## config.mk

```make
export PLATFORM = ihp-sg13g2
export DESIGN_NAME = uart_tx_mmio
export DESIGN_NICKNAME = d
export VERILOG_FILES = /design/src/rtl/uart_tx_mmio.sv
export SDC_FILE = /design/constraint.sdc
export NUM_CORES = 1
export LEC_CHECK = 0
export BUFFER_PORTS_ARGS = -buffer_cell sg13g2_buf_2
export CAP_MARGIN = 5
export CORE_MARGIN = 30
export CORE_UTILIZATION = 60
export CTS_BUF_LIST = sg13g2_buf_8
export DETAILED_ROUTE_END_ITERATION = 16
export PLACE_DENSITY_LB_ADDON = 0.1
export REMOVE_ABC_BUFFERS = 1
export SYNTH_ARGS = -nofsm -noshare
export SYNTH_HDL_FRONTEND = slang
export SYNTH_SLANG_ARGS = --single-unit
```

## constraint.sdc

```tcl
create_clock -name clk -period 6 [get_ports clk]
set_input_delay 0.6 -clock clk [delete_from_list [all_inputs] [get_ports clk]]
set_output_delay 0.6 -clock clk [all_outputs]
set_load 0.02 [all_outputs]
```

## src/rtl/uart_tx_mmio.sv

```systemverilog
// uart_tx_mmio: memory-mapped 8N1 UART transmitter.
//
// Stores to the register window feed a small TX FIFO; a bit-timing FSM
// drains it onto the serial line, LSB first, with zero gap between
// back-to-back frames. Read data is registered (one-cycle latency) and is
// zero whenever the previous-cycle address was outside the window, so it
// can be OR-combined with other slaves.
//
// Register window (word offsets from BASE_ADDR):
//   0 DATA   (W)  push d_wr_data[7:0] when d_we[0]; reads 0
//   1 STATUS (RW) [0] busy [1] full [2] empty [3] ovf (sticky) [7:4] count;
//                 write d_we[0] with d_wr_data[3]=1 clears ovf
//   2 DIV    (RW) [15:0] clock cycles per bit, per-lane writable, min 2
//   3 reserved
//
// Ports:
//   clk        core clock
//   rst        asynchronous active-high reset
//   d_addr     byte address from the core data port
//   d_we       byte-lane write enables
//   d_wr_data  store data
//   d_rd_data  registered read data
//   tx         serial output, idle high
module uart_tx_mmio #(
  parameter logic [31:0] BASE_ADDR  = 32'h1000_0000,
  parameter logic [15:0] CLK_DIV    = 16'd868,
  parameter int          FIFO_DEPTH = 8
) (
  input  logic        clk,
  input  logic        rst,
  input  logic [31:0] d_addr,
  input  logic [3:0]  d_we,
  input  logic [31:0] d_wr_data,
  output logic [31:0] d_rd_data,
  output logic        tx
);

  localparam int AW = $clog2(FIFO_DEPTH);
  localparam int PW = AW + 1;

  typedef enum logic [1:0] {
    S_IDLE  = 2'd0,
    S_START = 2'd1,
    S_DATA  = 2'd2,
    S_STOP  = 2'd3
  } state_t;

  state_t          state_q, state_d;
  logic [15:0]     bcnt_q, bcnt_d;
  logic [2:0]      bidx_q, bidx_d;
  logic [7:0]      sh_q, sh_d;
  logic [15:0]     div_q, div_d;
  logic [15:0]     divreg_q, divreg_d;
  logic            ovf_q, ovf_d;
  logic            tx_q, tx_d;
  logic [PW-1:0]   wr_ptr_q, wr_ptr_d;
  logic [PW-1:0]   rd_ptr_q, rd_ptr_d;
  logic [31:0]     rd_data_q, rd_data_d;
  logic [7:0]      fifo_mem [FIFO_DEPTH];

  logic            sel;
  logic [1:0]      off;
  logic            push_req, clr_ovf, div_wr;
  logic            pop, push_ok, ovf_set;
  logic            empty, full;
  logic [PW-1:0]   count;
  logic [7:0]      head;
  logic [15:0]     div_wval;
  logic            unused_bits;

  // Address decode; d_addr[1:0] plays no part in register selection.
  assign sel      = (d_addr[31:4] == BASE_ADDR[31:4]);
  assign off      = d_addr[3:2];
  assign push_req = sel && (off == 2'd0) && d_we[0];
  assign clr_ovf  = sel && (off == 2'd1) && d_we[0] && d_wr_data[3];
  assign div_wr   = sel && (off == 2'd2) && (d_we[1:0] != 2'b00);

  assign unused_bits = ^{d_addr[1:0], d_we[3:2], d_wr_data[31:16]};

  // Pointers carry one extra wrap bit: equal pointers mean empty, pointers
  // differing only in the wrap bit mean full.
  assign count = wr_ptr_q - rd_ptr_q;
  assign empty = (wr_ptr_q == rd_ptr_q);
  assign full  = (wr_ptr_q[AW] != rd_ptr_q[AW]) &&
                 (wr_ptr_q[AW-1:0] == rd_ptr_q[AW-1:0]);
  assign head  = fifo_mem[rd_ptr_q[AW-1:0]];

  // Bit-timing FSM. bcnt counts down div_q-1..0 for each bit period; a new
  // byte is popped either from IDLE or straight out of the last STOP cycle.
  always_comb begin
    state_d = state_q;
    bcnt_d  = bcnt_q;
    bidx_d  = bidx_q;
    sh_d    = sh_q;
    div_d   = div_q;
    pop     = 1'b0;
    case (state_q)
      S_IDLE: begin
        if (!empty) begin
          pop     = 1'b1;
          sh_d    = head;
          div_d   = divreg_q;
          bcnt_d  = divreg_q - 16'd1;
          state_d = S_START;
        end
      end
      S_START: begin
        if (bcnt_q == 16'd0) begin
          state_d = S_DATA;
          bidx_d  = 3'd0;
          bcnt_d  = div_q - 16'd1;
        end else begin
          bcnt_d = bcnt_q - 16'd1;
        end
      end
      S_DATA: begin
        if (bcnt_q == 16'd0) begin
          sh_d   = {1'b0, sh_q[7:1]};
          bcnt_d = div_q - 16'd1;
          if (bidx_q == 3'd7) begin
            state_d = S_STOP;
          end else begin
            bidx_d = bidx_q + 3'd1;
          end
        end else begin
          bcnt_d = bcnt_q - 16'd1;
        end
      end
      S_STOP: begin
        if (bcnt_q == 16'd0) begin
          if (!empty) begin
            pop     = 1'b1;
            sh_d    = head;
            div_d   = divreg_q;
            bcnt_d  = divreg_q - 16'd1;
            state_d = S_START;
          end else begin
            state_d = S_IDLE;
          end
        end else begin
          bcnt_d = bcnt_q - 16'd1;
        end
      end
      default: state_d = S_IDLE;
    endcase

    // Line level follows the next state so tx comes straight from a flop.
    case (state_d)
      S_START: tx_d = 1'b0;
      S_DATA:  tx_d = sh_d[0];
      default: tx_d = 1'b1;
    endcase
  end

  // FIFO bookkeeping, sticky overflow, DIV register and read mux.
  always_comb begin
    // A push into a full FIFO still fits when the same cycle pops a slot.
    push_ok  = push_req && (!full || pop);
    ovf_set  = push_req && full && !pop;
    wr_ptr_d = wr_ptr_q + (push_ok ? PW'(1) : PW'(0));
    rd_ptr_d = rd_ptr_q + (pop ? PW'(1) : PW'(0));

    ovf_d = ovf_q;
    if (ovf_set) begin
      ovf_d = 1'b1;
    end else if (clr_ovf) begin
      ovf_d = 1'b0;
    end

    div_wval = divreg_q;
    if (d_we[0]) div_wval[7:0]  = d_wr_data[7:0];
    if (d_we[1]) div_wval[15:8] = d_wr_data[15:8];
    divreg_d = divreg_q;
    if (div_wr) begin
      divreg_d = (div_wval < 16'd2) ? 16'd2 : div_wval;
    end

    rd_data_d = '0;
    if (sel) begin
      case (off)
        2'd1:    rd_data_d = {24'h0, 4'(count), ovf_q, empty, full,
                              (state_q != S_IDLE)};
        2'd2:    rd_data_d = {16'h0, divreg_q};
        default: rd_data_d = '0;
      endcase
    end
  end

  always_ff @(posedge clk or posedge rst) begin
    if (rst) begin
      state_q   <= S_IDLE;
      bcnt_q    <= '0;
      bidx_q    <= '0;
      sh_q      <= '0;
      div_q     <= CLK_DIV;
      divreg_q  <= CLK_DIV;
      ovf_q     <= 1'b0;
      tx_q      <= 1'b1;
      wr_ptr_q  <= '0;
      rd_ptr_q  <= '0;
      rd_data_q <= '0;
    end else begin
      state_q   <= state_d;
      bcnt_q    <= bcnt_d;
      bidx_q    <= bidx_d;
      sh_q      <= sh_d;
      div_q     <= div_d;
      divreg_q  <= divreg_d;
      ovf_q     <= ovf_d;
      tx_q      <= tx_d;
      wr_ptr_q  <= wr_ptr_d;
      rd_ptr_q  <= rd_ptr_d;
      rd_data_q <= rd_data_d;
    end
  end

  // FIFO storage holds payload only; pointers define what is valid.
  always_ff @(posedge clk) begin
    if (push_ok) begin
      fifo_mem[wr_ptr_q[AW-1:0]] <= d_wr_data[7:0];
    end
  end

  assign d_rd_data = rd_data_q;
  assign tx        = tx_q;

endmodule

```

Word level (Yosys, flattened, before mapping)
Memory sizes are Yosys's and may differ from the RTL's.
Cells that the tools add are included.
- register bits: 103
- memory bits (writable): 64
- input bits: 70
- output and inout port bits: 33
- word-level logic and storage cells: 101
- memories: 1
- memories (name ; depth ; width ; read ports ; clocked after Yosys merged registers in ; write ports ; RTL line ; source):
    fifo_mem ; 8 ; 8 ; 1 ; 0 ; 1 ; 59 ; logic [7:0] fifo_mem [FIFO_DEPTH];
- $add $sub $neg: 7
- magnitude comparators: 1
- equal/unequal tests: 16
- mux-type cells: 37
- reduce and logical (&&, ||, !) cells: 27
- operators with widths (cell ; count):
    $mux 16 ; 7
    $pmux 16 s2 ; 2
    $pmux 16 s3 ; 1
    $sub 16x1->16 const B ; 3
    $mux 8 ; 5
    $eq 28x25->1 const B ; 1
    $pmux 8 s3 ; 1
    $logic_not 16->1 ; 1
    $lt 16x2->1 const B ; 1
    $logic_and 1x1->1 ; 11
    $mux 2 ; 5
    $reduce_bool 2->1 ; 5
    $mux 1 ; 9
    $mux 3 ; 3
    $add 4x1->4 ; 2
    $eq 2x2->1 const B ; 4
    $ne 2x2->1 const B ; 4
    $pmux 2 s4 ; 1
    $eq 2x1->1 const B ; 3
    $pmux 3 s2 ; 1
    $eq 4x4->1 ; 1
    $logic_not 2->1 ; 2
    $pmux 1 s2 ; 2
    $reduce_and 4->1 ; 1
    other kinds (11) ; 12

Longest topological paths before layout
Gate-level depths: netlist of run 1.
- word-level depth: 8
- depth in mapped cells: 11
- depth with buffers taken out: 6

Worst setup path after synthesis of run 1
Ideal clock, no wire load.
- kind: input port to flip-flop
- start: input d_addr[7]
- end: memory fifo_mem[0][2]
- setup time: 0.122 ns
- arrival: 1.811 ns
- data required time: 5.878 ns
- path slack: 4.066 ns
- stages: 8
- path buffers: 2
- cell sequence: nor4_2 -> nand4_1 -> nor4_2 -> and2_1 -> buf_1 -> and4_1 -> buf_8 -> mux2_1
- longest elaborated chain between the ends: 6
- RTL lines (item ; RTL line ; source):
    start: declaration ; 31 ; input logic [31:0] d_addr,
    $eq 28x25->1 ; 72 ; assign sel = (d_addr[31:4] == BASE_ADDR[31:4]);
    $logic_and 1x1->1 (2 in a row) ; 74 ; assign push_req = sel && (off == 2'd0) && d_we[0];
    $logic_and 1x1->1 ; 158 ; push_ok = push_req && (!full || pop);
    $mux 1 ; 219 ; if (push_ok) begin
    $mux 1 (not written as such) ; 220 ; fifo_mem[wr_ptr_q[AW-1:0]] <= d_wr_data[7:0];
    end: declaration ; 59 ;
Every way passes these cells.

Worst setup path after layout of run 1
- start: register bcnt_q[0]
- end: memory fifo_mem[5][4]
- longest elaborated chain between the ends: 7
- RTL lines (item ; RTL line ; source):
    start: declaration ; 49 ; logic [15:0] bcnt_q, bcnt_d;
    start signal: assignment ; 204 ; bcnt_q <= bcnt_d;
    $logic_not 16->1 ; 130 ; if (bcnt_q == 16'd0) begin
    $mux 1 ; 130 ;
    $pmux 1 s2 ; 97 ; case (state_q)
    $logic_or 1x1->1 ; 158 ;
    $logic_and 1x1->1 ; 158 ;
    $mux 1 ; 219 ;
    $mux 1 (not written as such) ; 220 ;
Every way passes these cells.

==> insert_results.sql, run 1 <==
INSERT INTO impl_metrics (metric_group, metric, value, unit) VALUES
('status', 'status', 'finished, violations left', ''),
('status', 'failed_checks', 'max-fanout violations', ''),
('cts', 'tritoncts_num_sinks', '151', ''),
('worst_setup_path', 'r2r_cells', '7', ''),
('routing', 'detail_route.vias_per_cell', '6.566', ''),
('global_routing', 'grt_pass1_vias', '6608', ''),
('hold_path', 'worst_hold_path.endpoint', 'rd_ptr_q[3]$_DFF_PP0_', ''),
('floorplan', 'pin_count', '103', ''),
('global_routing', 'pin_count_of_the_biggest_net_entering_global_routing', '17', ''),
('layout', 'fill_cells', '1111', ''),
('global_routing', 'grt_usage', '0.08152', ''),
('global_routing', 'busiest_grt_layer', 'Metal2', ''),
('place', 'portBuffers', '66', ''),
('global_routing', 'grt.overflow.total', '0', ''),
('routing', 'drt-total-wl', '29.34', 'mm'),
('hold_path', 'hold_path.class', 'reg2reg', ''),
('synthesis', 'post-synth-top-count-cell', 'sg13g2_dfrbpq_1', ''),
('worst_setup_path', 'setup.worst_path.start_class', 'register', ''),
('timing', 'fmax_achieved', '0.3936', 'GHz'),
('floorplan', 'core_region', '0.02455', 'sq mm'),
('timing', 'final_max_slew_viol_count', '0', ''),
('power', 'max-vdd-ir-drop', '0.007423', 'V'),
('cts', 'post-cts-setup-buffers', '0', ''),
('routing', 'remaining_drc_errors', '0', ''),
('timing', 'setup_violations', '0', ''),
('synthesis', 'synth_top_area_frac', '0.4888', ''),
('synthesis', 'netlist_area_before_placement', '0.01513', 'sq mm'),
('place', 'hpwlAfterDp', '22.65', 'mm'),
('timing', 'maxSlewHeadroom', '0.6941', ''),
('synthesis', 'netlist_instances', '826', ''),
('timing', 'grt_setup_unrepaired', 'false', ''),
('timing', 'fanout_violations', '1', ''),
('worst_setup_path', 'endpoint_kind', 'register', ''),
('layout', 'final_core_utilization', '0.6958', ''),
('worst_setup_path', 'worst_path_fanout_max', '8', ''),
('synthesis', 'postSynth.topFlopCell', 'sg13g2_dfrbpq_1', ''),
('cts', 'post_cts.resized_instances', '0', ''),
('cts', 'number_of_h_tree_branching_levels', '5', ''),
('cts', 'cts-buffers-inserted', '49', ''),
('run', 'cap_violations', '0', ''),
('worst_setup_path', 'critical-path-slowest-cell', 'sg13g2_nand4_1', ''),
('power', 'power.density_cell_area', '135.1', 'mW/mm^2'),
('floorplan', 'chipHeight', '218.8', 'microns'),
('floorplan', 'well_tap_count', '0', ''),
('worst_setup_path', 'worst_r2r_endpoint', 'fifo_mem[5][4]$_DFFE_PP_', ''),
('timing', 'layout_min_cycle_time', '2.541', 'ns'),
('global_routing', 'use_metal3', '0.1154', ''),
('timing', 'skew', '0.006247', 'ns'),
('synthesis', 'syn_area_per_cell', '18.32', 'sq um'),
('layout', 'seq_area', '0.007397', 'sq mm'),
('layout', 'area.growth.synth_to_final', '12.86', '%'),
('place', 'placed_cells_incl_taps', '939', ''),
('hold_path', 'min-delay-start', 'rd_ptr_q[3]$_DFF_PP0_', ''),
('routing', 'initialDrtViolationCount', '348', ''),
('routing', 'detail_route.wl_per_cell', '29.42', 'microns'),
('global_routing', 'initial_antenna_violation_count', '0', ''),
('layout', 'layoutNonFillerInstCount', '997', ''),
('synthesis', 'ys_seq_elements', '151', ''),
('cts', 'clk_path_buf_depth', '3', ''),
('synthesis', 'synthesis.yosys.warnings', '1', ''),
('cts', 'cts_tree', 'built', ''),
('floorplan', 'dieArea', '0.04788', 'sq mm'),
('worst_setup_path', 'reg2reg_setup_slack', '3.46', 'ns'),
('worst_setup_path', 'timing.critical_path.required', '6.18', 'ns'),
('power', 'comb_power_share', '0.017', ''),
('global_routing', 'grt_first_pass_wirelength', '45.72', 'mm'),
('power', 'sequentialPowerShare', '0.586', ''),
('global_routing', 'globalRoutemetal2Util', '0.2218', ''),
('power', 'pwr-share-clk', '0.396', ''),
('cts', 'clk-insertion-delay-late', '0.30', 'ns'),
('timing', 'total_negative_slack_for_setup_checks', '0', 'ns');
cell type report:
class / count / share of cell area
clock buffers: 49 / 0.06766
clock inverters: 9 / 0.002868
inverters: 30 / 0.009560
multi-input cells: 552 / 0.3923
flip-flops and latches: 151 / 0.4331
tie cells: 80 / 0.03399
repair buffers: 126 / 0.06055
logic make-up (layout without fill, tap and decap cells):
kind of cell           Yosys count  count (layout)  synth area share
AND/OR/NAND/NOR                268             268            0.1631
multiplexers                   111             111            0.1542
flip-flops                     151             151            0.4888
AO/OA/AOI/OAI                  134             134           0.08807
other                            2              80         0.0009592
XOR/XNOR                        39              39           0.03741
buffers and inverters          121             214           0.06750
through the flow:
step / hold WS, ns / area, sq um / total power, W / worst slack [ns]
6_report: 0.2961 / 17080 / 0.002308 / 3.459
5_1_grt: 0.3099 / 17080 / 0.002364 / 3.226
4_1_cts: 0.2986 / 17080 / 0.002314 / 3.454
3_5_place_dp: 0.2909 / 15880 / 0.001402 / 3.396
3_3_place_gp: 0.2799 / 15880 / 0.001401 / 3.437
2_1_floorplan: 0.2684 / 14840 / 0.001382 / 2.906
routing by layer:
layer | wire, microns | up-vias | part of all wire
Metal1 | - | 3285 | -
Metal2 | 16490 | 3043 | 0.56
Metal3 | 11620 | 218 | 0.40
Metal4 | 1229 | 0 | 0.042
Metal5 | 0 | - | 0
power by group through the flow:
stage	clock network, W	registers (W)	logic (W)
after CTS	0.000922	0.00135	0.0000378
after global placement	0	0.00136	0.0000364
after floorplan	0	0.00137	0.0000155
after detailed placement	0	0.00136	0.0000376
after global routing	0.000968	0.00135	0.0000438
final	0.000915	0.00135	0.0000397
worst max path at each step:
| stage | startpoint | end | slack [ns] | depth (start not counted) |
|---|---|---|---|---|
| finish | bcnt_q[0]$_DFF_PP0_ | fifo_mem[5][4]$_DFFE_PP_ | 3.46 | 7 |
| global route | bcnt_q[0]$_DFF_PP0_ | fifo_mem[5][4]$_DFFE_PP_ | 3.23 | 7 |
| CTS | bcnt_q[0]$_DFF_PP0_ | fifo_mem[5][4]$_DFFE_PP_ | 3.45 | 7 |
| detailed placement | d_addr[7] | fifo_mem[5][0]$_DFFE_PP_ | 3.40 | 7 |
| global placement | d_addr[7] | fifo_mem[4][1]$_DFFE_PP_ | 3.44 | 7 |
| floorplan | rd_ptr_q[0]$_DFF_PP0_ | rd_ptr_q[3]$_DFF_PP0_ | 2.91 | 5 |
flip-flops by register name (all words and copies together), names as in the netlist:
name	flops
fifo_mem	64
bcnt_q	16
d_rd_data	16
div_q	16
divreg_q	16
sh_q	8
rd_ptr_q	4
wr_ptr_q	4
bidx_q	3
state_q	2
ovf_q	1
tx	1
worst max-delay path, delay by kind of cell (launching register included):
kind                   cells  cell delay, ns
buffers and inverters      1            0.17
DFF                        1            0.25
muxes                      1            0.27
and+or+nand+nor            5            1.73
placed cells by master (no fill, tap or decap), drive strengths merged, types with 5 or more instances in the layout:
cell and instances:
nand3b 5, xor2 17, nand2 63, nor2 50, nor2b 12, nor3 23, tiehi 64, o21ai 58
a22oi 20, nand4 16, nand3 27, buf 175, a21oi 38, or4 6, mux2 95, xnor2 22
nor4 24, a221oi 9, dfrbpq 151, and2 15, and3 5, mux4 16, a21o 9, inv 39
nand2b 13, tielo 16
(Power assumes the default switching activity.)
==> inputs of run 2 (changes only) <==
Settings changed: CORE_UTILIZATION 60 to 54.
Clock period 6 ns to 2.18 ns, I/O delays scaled along.
==> run 2 against run 1 <==
Net effect:
- the flow still finishes with violations (max-fanout violations)
- worst setup slack got worse by 3.1 ns
- die area rose by 8.0%
- clock skew barely moved
- clock-buffer cell count did not move
- hold slack got worse by 0.23 ns
- non-clock buffer count rose by 17
- combinational power rose to 2.8 times the previous value
- power rose to 2.8 times the previous value
- core utilization fell by 7.6 points
- critical endpoint is now fifo_mem[6][5]$_DFFE_PP_
==> insert_results.sql, run 2 (synthesized netlist as in run 1, its figures left out) <==
INSERT INTO impl_metrics (metric_group, metric, value, unit) VALUES
('place', 'placed_cells_incl_taps', '956', ''),
('routing', 'firstDrtPassIters', '5', ''),
('routing', 'detail_route.vias_per_cell', '6.423', ''),
('timing', 'fanout_violations', '1', ''),
('timing', 'final_max_slew_viol_count', '0', ''),
('worst_setup_path', 'timing.critical_path.required', '2.37', 'ns'),
('floorplan', 'die_width', '227.4', 'microns'),
('worst_setup_path', 'worst_path_fanout_max', '8', ''),
('worst_setup_path', 'reg2reg_setup_slack', '0.36', 'ns'),
('place', 'hpwlAfterDp', '23.38', 'mm'),
('cts', 'cts_tree', 'built', ''),
('status', 'failed_checks', 'max-fanout violations', ''),
('global_routing', 'grt_first_pass_wirelength', '46.44', 'mm'),
('place', 'cell_area_after_placement', '0.01602', 'sq mm'),
('timing', 'setup_violations', '0', ''),
('layout', 'layoutNonFillerInstCount', '1014', ''),
('hold_path', 'worst_hold_path.endpoint', 'divreg_q[9]$_DFFE_PP1P_', ''),
('global_routing', 'pin_count_of_the_biggest_net_entering_global_routing', '17', ''),
('floorplan', 'chipHeight', '227.4', 'microns'),
('floorplan', 'core_region', '0.02778', 'sq mm'),
('cts', 'clk_path_buf_depth', '3', ''),
('place', 'portBuffers', '66', ''),
('timing', 'fmax_achieved', '0.5494', 'GHz'),
('worst_setup_path', 'r2r_cells', '7', ''),
('cts', 'cts-root-buf', 'sg13g2_buf_8', ''),
('layout', 'layout_common_cells', '151 x sg13g2_dfrbpq_1, 95 x sg13g2_mux2_1, 79 x sg13g2_buf_2, 64 x sg13g2_tiehi, 64 x sg13g2_buf_1', ''),
('cts', 'post-cts-setup-buffers', '0', ''),
('global_routing', 'grt.overflow.total', '0', ''),
('layout', 'area.growth.synth_to_final', '13.84', '%'),
('timing', 'maxSlewHeadroom', '0.8287', ''),
('cts', 'tritoncts_num_sinks', '151', ''),
('global_routing', 'initial_antenna_violation_count', '0', ''),
('timing', 'skew', '0.005787', 'ns'),
('worst_setup_path', 'worst_r2r_endpoint', 'fifo_mem[6][5]$_DFFE_PP_', ''),
('cts', 'number_of_h_tree_branching_levels', '5', ''),
('floorplan', 'starting_density_of_the_core', '0.5447', ''),
('cts', 'post_cts.resized_instances', '0', ''),
('place', 'placement.setup.worst_slack', '0.3342', 'ns'),
('timing', 'worst_slack', '0.3598', 'ns'),
('floorplan', 'row_count', '44', ''),
('routing', 'vias', '6513', ''),
('timing', 'grt_setup_unrepaired', 'false', ''),
('layout', 'largest_register_ffs', '64', ''),
('layout', 'finalNetCount', '1077', ''),
('hold_path', 'timing.hold.worst_path_depth', '2', ''),
('worst_setup_path', 'path_buf_inv', '1', ''),
('global_routing', 'grt_pass1_vias', '6582', ''),
('worst_setup_path', 'worst-endpoint-arrival', '2.01', 'ns'),
('cts', 'clk_pin_slew_worst_paths', '0.02', 'ns'),
('cts', 'cts-buffers-inserted', '49', ''),
('cts', 'number_of_hold_buffers_added_after_cts', '0', ''),
('power', 'max-vdd-ir-drop', '0.005060', 'V'),
('floorplan', 'well_tap_count', '0', ''),
('timing', 'timing_hold_violations_final', '0', ''),
('hold_path', 'hold_path.class', 'in2reg', ''),
('routing', 'drt-total-wl', '30.11', 'mm'),
('timing', 'final_period_util', '0.8350', ''),
('layout', 'final_cell_area', '0.01723', 'sq mm'),
('worst_setup_path', 'endpoint_kind', 'register', ''),
('timing', 'layout_min_cycle_time', '1.820', 'ns'),
('worst_setup_path', 'category_of_the_critical_setup_timing_path', 'reg2reg', ''),
('hold_path', 'min-delay-start', 'd_wr_data[9]', ''),
('floorplan', 'pin_count', '103', ''),
('worst_setup_path', 'crit_path_frequent_cell', 'sg13g2_nand3_1', ''),
('worst_setup_path', 'regToRegStartpoint', 'bcnt_q[8]$_DFF_PP0_', ''),
('layout', 'final_core_utilization', '0.6201', ''),
('worst_setup_path', 'setup.worst_path.start_class', 'register', ''),
('routing', 'initialDrtViolationCount', '357', ''),
('layout', 'fill_cells', '1418', ''),
('status', 'status', 'finished, violations left', ''),
('layout', 'final_layout_size_suffix_gt1_frac', '0.1351', ''),
('routing', 'remaining_drc_errors', '0', ''),
('cts', 'clk-insertion-delay-late', '0.31', 'ns'),
('timing', 'worst_margin_pin_slew', '0.4296', 'ns'),
('layout', 'diodes_inserted', '0', ''),
('power', 'power.density_cell_area', '368.6', 'mW/mm^2'),
('routing', 'drt.antenna.violating_nets', '0', ''),
('run', 'cap_violations', '0', ''),
('layout', 'most_common_cell_after_layout_fill_and_taps_aside', 'sg13g2_dfrbpq_1', ''),
('timing', 'total_negative_slack_for_setup_checks', '0', 'ns'),
('floorplan', 'dieArea', '0.05172', 'sq mm'),
('place', 'globalplace.congestion', '0.5032', ''),
('worst_setup_path', 'critical-path-slowest-cell', 'sg13g2_buf_1', ''),
('routing', 'detail_route.wl_per_cell', '29.70', 'microns'),
('power', 'leakage', '752.7', 'nW'),
('worst_setup_path', 'critPathTopFamily', 'simple AND/OR/NAND/NOR gates', ''),
('global_routing', 'grt_usage', '0.07808', ''),
('worst_setup_path', 'timing.critical_path.cells', 'nor4_1 > and2_1 > nand3_1 > nand3_1 > nand4_1 > buf_1 > mux2_1', ''),
('worst_setup_path', 'critPathMaxStageDelay', '0.27', 'ns');
[run 2: report_power, final]
part           switching (W)  total [W]  internal, W
sequential     0.00000000409    0.00373      0.00373
clock               0.000857    0.00251      0.00165
combinational      0.0000785   0.000111    0.0000329
total               0.000935    0.00635      0.00541
[run 2: worst max-delay path by stage]
| stage | start | end | slack, ns | depth (start not counted) |
|---|---|---|---|---|
| 2_1_floorplan | rd_ptr_q[0]$_DFF_PP0_ | rd_ptr_q[3]$_DFF_PP0_ | -0.91 | 5 |
| 3_3_place_gp | d_addr[7] | fifo_mem[6][1]$_DFFE_PP_ | 0.38 | 8 |
| 3_5_place_dp | d_addr[7] | fifo_mem[6][1]$_DFFE_PP_ | 0.33 | 8 |
| 4_1_cts | bcnt_q[8]$_DFF_PP0_ | div_q[1]$_DFFE_PP0P_ | 0.40 | 8 |
| 5_1_grt | bcnt_q[8]$_DFF_PP0_ | rd_ptr_q[1]$_DFF_PP0_ | 0.23 | 9 |
| 6_report | bcnt_q[8]$_DFF_PP0_ | fifo_mem[6][5]$_DFFE_PP_ | 0.36 | 7 |
[run 2: final cells by class]
| class | count | area [sq um] | area share |
|---|---|---|---|
| clock buffers | 49 | 1156 | 0.06709 |
| clock inverters | 9 | 48.99 | 0.002844 |
| inverters | 30 | 163.3 | 0.009479 |
| multi-input cells | 552 | 6701 | 0.3889 |
| flip-flops and latches | 151 | 7397 | 0.4294 |
| tie cells | 80 | 580.6 | 0.03370 |
| repair buffers | 143 | 1181 | 0.06856 |
[run 2: stage by stage]
stage / hold WS [ns] / power, W
2_1_floorplan: 0.2684 / 0.003804
3_3_place_gp: 0.2839 / 0.003859
3_5_place_dp: 0.2885 / 0.003863
4_1_cts: 0.05338 / 0.006367
5_1_grt: 0.04799 / 0.006512
6_report: 0.06849 / 0.006349
[run 2: routing by layer]
layer	global-route usage	wire length (microns)	vias to the layer above
Metal5	0	0	-
Metal2	0.2105	17230	3036
Metal4	0.002375	982	0
Metal3	0.1107	11900	159
Metal1	-	-	3318
==> inputs of run 3 (changes only) <==
Settings changed: CORE_UTILIZATION 54 to 60.
Clock period 2.18 ns to 1.75 ns, I/O delays scaled along.
==> run 3 against run 2 <==
Net effect:
- the run still ends with max-fanout violations unresolved
- wire length up 3.9%
- die area down 7.4%
- clock skew up 0.0017 ns
- via count up 3.1%
- clock power up 25%
- non-clock buffer count up 21
- worst setup slack worse by 0.28 ns
- cell area up 1.8%
- global-route usage up 0.83 points
- clock-buffer cell count unchanged
- first-iteration DRC count up 34%
- critical endpoint is now bcnt_q[14]$_DFF_PP0_
==> insert_results.sql, run 3 (synthesized netlist as in run 1, its figures left out) <==
INSERT INTO impl_metrics (metric_group, metric, value, unit) VALUES
('status', 'status', 'finished, violations left', ''),
('status', 'failed_checks', 'max-fanout violations', ''),
('worst_setup_path', 'timing.critical_path.required', '1.92', 'ns'),
('cts', 'cts-root-buf', 'sg13g2_buf_8', ''),
('timing', 'maxSlewHeadroom', '0.8381', ''),
('power', 'comb_power_share', '0.018', ''),
('layout', 'most_common_cell_after_layout_fill_and_taps_aside', 'sg13g2_dfrbpq_1', ''),
('routing', 'wire_length_on_metal3', '12.27', 'mm'),
('global_routing', 'initial_antenna_violation_count', '0', ''),
('worst_setup_path', 'r2r_cells', '8', ''),
('timing', 'final_max_slew_viol_count', '0', ''),
('routing', 'vias', '6712', ''),
('routing', 'wirelength_metal2', '17.44', 'mm'),
('timing', 'skew', '0.007474', 'ns'),
('timing', 'setup_violations', '0', ''),
('routing', 'metal4_length', '1.564', 'mm'),
('place', 'portBuffers', '66', ''),
('place', 'hpwlAfterDp', '24.22', 'mm'),
('global_routing', 'grt.overflow.total', '0', ''),
('routing', 'detail_route.wl_per_cell', '30.23', 'microns'),
('timing', 'worst_margin_pin_slew', '0.4060', 'ns'),
('power', 'net-switching-power', '0.001182', 'W'),
('layout', 'finalNetCount', '1098', ''),
('worst_setup_path', 'category_of_the_critical_setup_timing_path', 'reg2reg', ''),
('worst_setup_path', 'worst_path_fanout_max', '6', ''),
('worst_setup_path', 'endpoint_kind', 'register', ''),
('power', 'internal_power', '0.006745', 'W'),
('floorplan', 'core_region', '0.02455', 'sq mm'),
('hold_path', 'timing.hold.worst_path_depth', '2', ''),
('cts', 'clk_pin_slew_worst_paths', '0.03', 'ns'),
('global_routing', 'grt_usage', '0.08635', ''),
('power', 'leakage', '546.0', 'nW'),
('timing', 'worst_slack', '0.08122', 'ns'),
('routing', 'firstDrtPassIters', '4', ''),
('cts', 'clk-insertion-delay-late', '0.30', 'ns'),
('run', 'cap_violations', '0', ''),
('cts', 'tritoncts_num_sinks', '151', ''),
('routing', 'detail_route.vias_per_cell', '6.485', ''),
('layout', 'seq_area', '0.007397', 'sq mm'),
('layout', 'diodes_inserted', '0', ''),
('timing', 'layout_min_cycle_time', '1.669', 'ns'),
('floorplan', 'starting_density_of_the_core', '0.6165', ''),
('layout', 'layout_common_cells', '151 x sg13g2_dfrbpq_1, 95 x sg13g2_mux2_1, 78 x sg13g2_buf_1, 76 x sg13g2_buf_2, 64 x sg13g2_tiehi', ''),
('layout', 'final_layout_size_suffix_gt1_frac', '0.1401', ''),
('layout', 'largest_register_ffs', '64', ''),
('floorplan', 'dieArea', '0.04788', 'sq mm'),
('global_routing', 'grt_first_pass_wirelength', '47.91', 'mm'),
('power', 'totalPowerFinal', '0.007928', 'W'),
('worst_setup_path', 'worst-endpoint-arrival', '1.84', 'ns'),
('timing', 'final_period_util', '0.9536', ''),
('layout', 'multi_input_area', '0.006722', 'sq mm'),
('routing', 'initialDrtViolationCount', '480', ''),
('routing', 'drt.antenna.violating_nets', '0', ''),
('cts', 'cts-buffers-inserted', '49', ''),
('floorplan', 'well_tap_count', '0', ''),
('floorplan', 'pin_count', '103', ''),
('hold_path', 'hold_path.class', 'in2reg', ''),
('floorplan', 'row_count', '41', ''),
('routing', 'remaining_drc_errors', '0', ''),
('cts', 'number_of_h_tree_branching_levels', '5', ''),
('power', 'sequentialPowerShare', '0.585', ''),
('timing', 'worst_hold_slack', '0.03200', 'ns'),
('power', 'pwr-share-clk', '0.397', ''),
('power', 'netSwitchingFraction', '0.1491', ''),
('power', 'power.density_cell_area', '452.1', 'mW/mm^2'),
('place', 'globalplace.congestion', '0.5298', ''),
('worst_setup_path', 'reg2reg_setup_slack', '0.08', 'ns'),
('place', 'placement.setup.worst_slack', '-0.07599', 'ns'),
('layout', 'fill_cells', '1109', ''),
('floorplan', 'die_width', '218.8', 'microns'),
('layout', 'final_core_utilization', '0.7143', ''),
('timing', 'total_negative_slack_for_setup_checks', '0', 'ns'),
('layout', 'area.growth.synth_to_final', '15.86', '%'),
('floorplan', 'chipHeight', '218.8', 'microns'),
('timing', 'fmax_achieved', '0.5992', 'GHz'),
('routing', 'drt-total-wl', '31.29', 'mm'),
('timing', 'grt_setup_unrepaired', 'false', ''),
('timing', 'fanout_violations', '1', ''),
('global_routing', 'grt_pass1_vias', '6788', ''),
('timing', 'timing_hold_violations_final', '0', ''),
('power', 'max-vdd-ir-drop', '0.005133', 'V'),
('cts', 'clk_path_buf_depth', '3', ''),
('cts', 'cts_tree', 'built', ''),
('worst_setup_path', 'setup.worst_path.start_class', 'register', ''),
('global_routing', 'pin_count_of_the_biggest_net_entering_global_routing', '17', '');
-- run 3: final cells by class --
class                           count  area share
Clock inverter                      9    0.002794
Tie cell                           80     0.03311
Multi-Input combinational cell    552      0.3834
Clock buffer                       49     0.06591
Inverter                           30    0.009313
Sequential cell                   151      0.4219
Timing Repair Buffer              164     0.08361
-- run 3: timing repair --
item | CTS | global route
pin swaps | 1 | 0
setup buffers | 1 | 0
hold buffers | 0 | 1
endpoints found under the setup margin | 7 | 12
gates resized for setup | 0 | 4
hold endpoints to repair | 0 | 1
-- run 3: metrics by stage --
stage	instances	cell area, sq um
2_1_floorplan	813	14840
3_3_place_gp	973	16270
3_5_place_dp	975	16280
4_1_cts	1034	17490
5_1_grt	1035	17530
6_report	1035	17530
-- run 3: worst paths after layout --
kind / endpoint / startpoint
worst max register to register: bcnt_q[14]$_DFF_PP0_ / bcnt_q[0]$_DFF_PP0_
worst min-delay path: divreg_q[8]$_DFFE_PP1P_ / d_wr_data[8]
worst max-delay path: bcnt_q[14]$_DFF_PP0_ / bcnt_q[0]$_DFF_PP0_
max in group asynchronous: divreg_q[4]$_DFFE_PP0P_ / rst
worst min register to register: rd_ptr_q[3]$_DFF_PP0_ / rd_ptr_q[3]$_DFF_PP0_
min in group asynchronous: divreg_q[12]$_DFFE_PP0P_ / rst
-- run 3: metal layers --
metal | vias to the layer above | part of all wire | GRT usage
Metal3 | 237 | 0.39 | 0.1205
Metal5 | - | 0.00045 | 0
Metal2 | 3107 | 0.56 | 0.2343
Metal4 | 2 | 0.050 | 0.003450
Metal1 | 3366 | - | -
-- run 3: power groups by stage --
| stage | Clock, W | Combinational, W | Sequential [W] |
|---|---|---|---|
| after global routing | 0.00332 | 0.000155 | 0.00464 |
| final | 0.00315 | 0.000140 | 0.00464 |
| after global placement | 0 | 0.000128 | 0.00468 |
| after CTS | 0.00316 | 0.000132 | 0.00464 |
| after floorplan | 0 | 0.0000529 | 0.00469 |
| after detailed placement | 0 | 0.000131 | 0.00468 |
-- run 3: critical path, stage by stage, from the launching register on --
cell and delay (ns):
sg13g2_dfrbpq_1 0.25, sg13g2_nor4_2 0.18, sg13g2_buf_1 0.18, sg13g2_nand2_1 0.17, sg13g2_buf_1 0.16, sg13g2_nor3_1 0.21
sg13g2_mux2_1 0.21, sg13g2_a22oi_1 0.09, sg13g2_o21ai_1 0.08
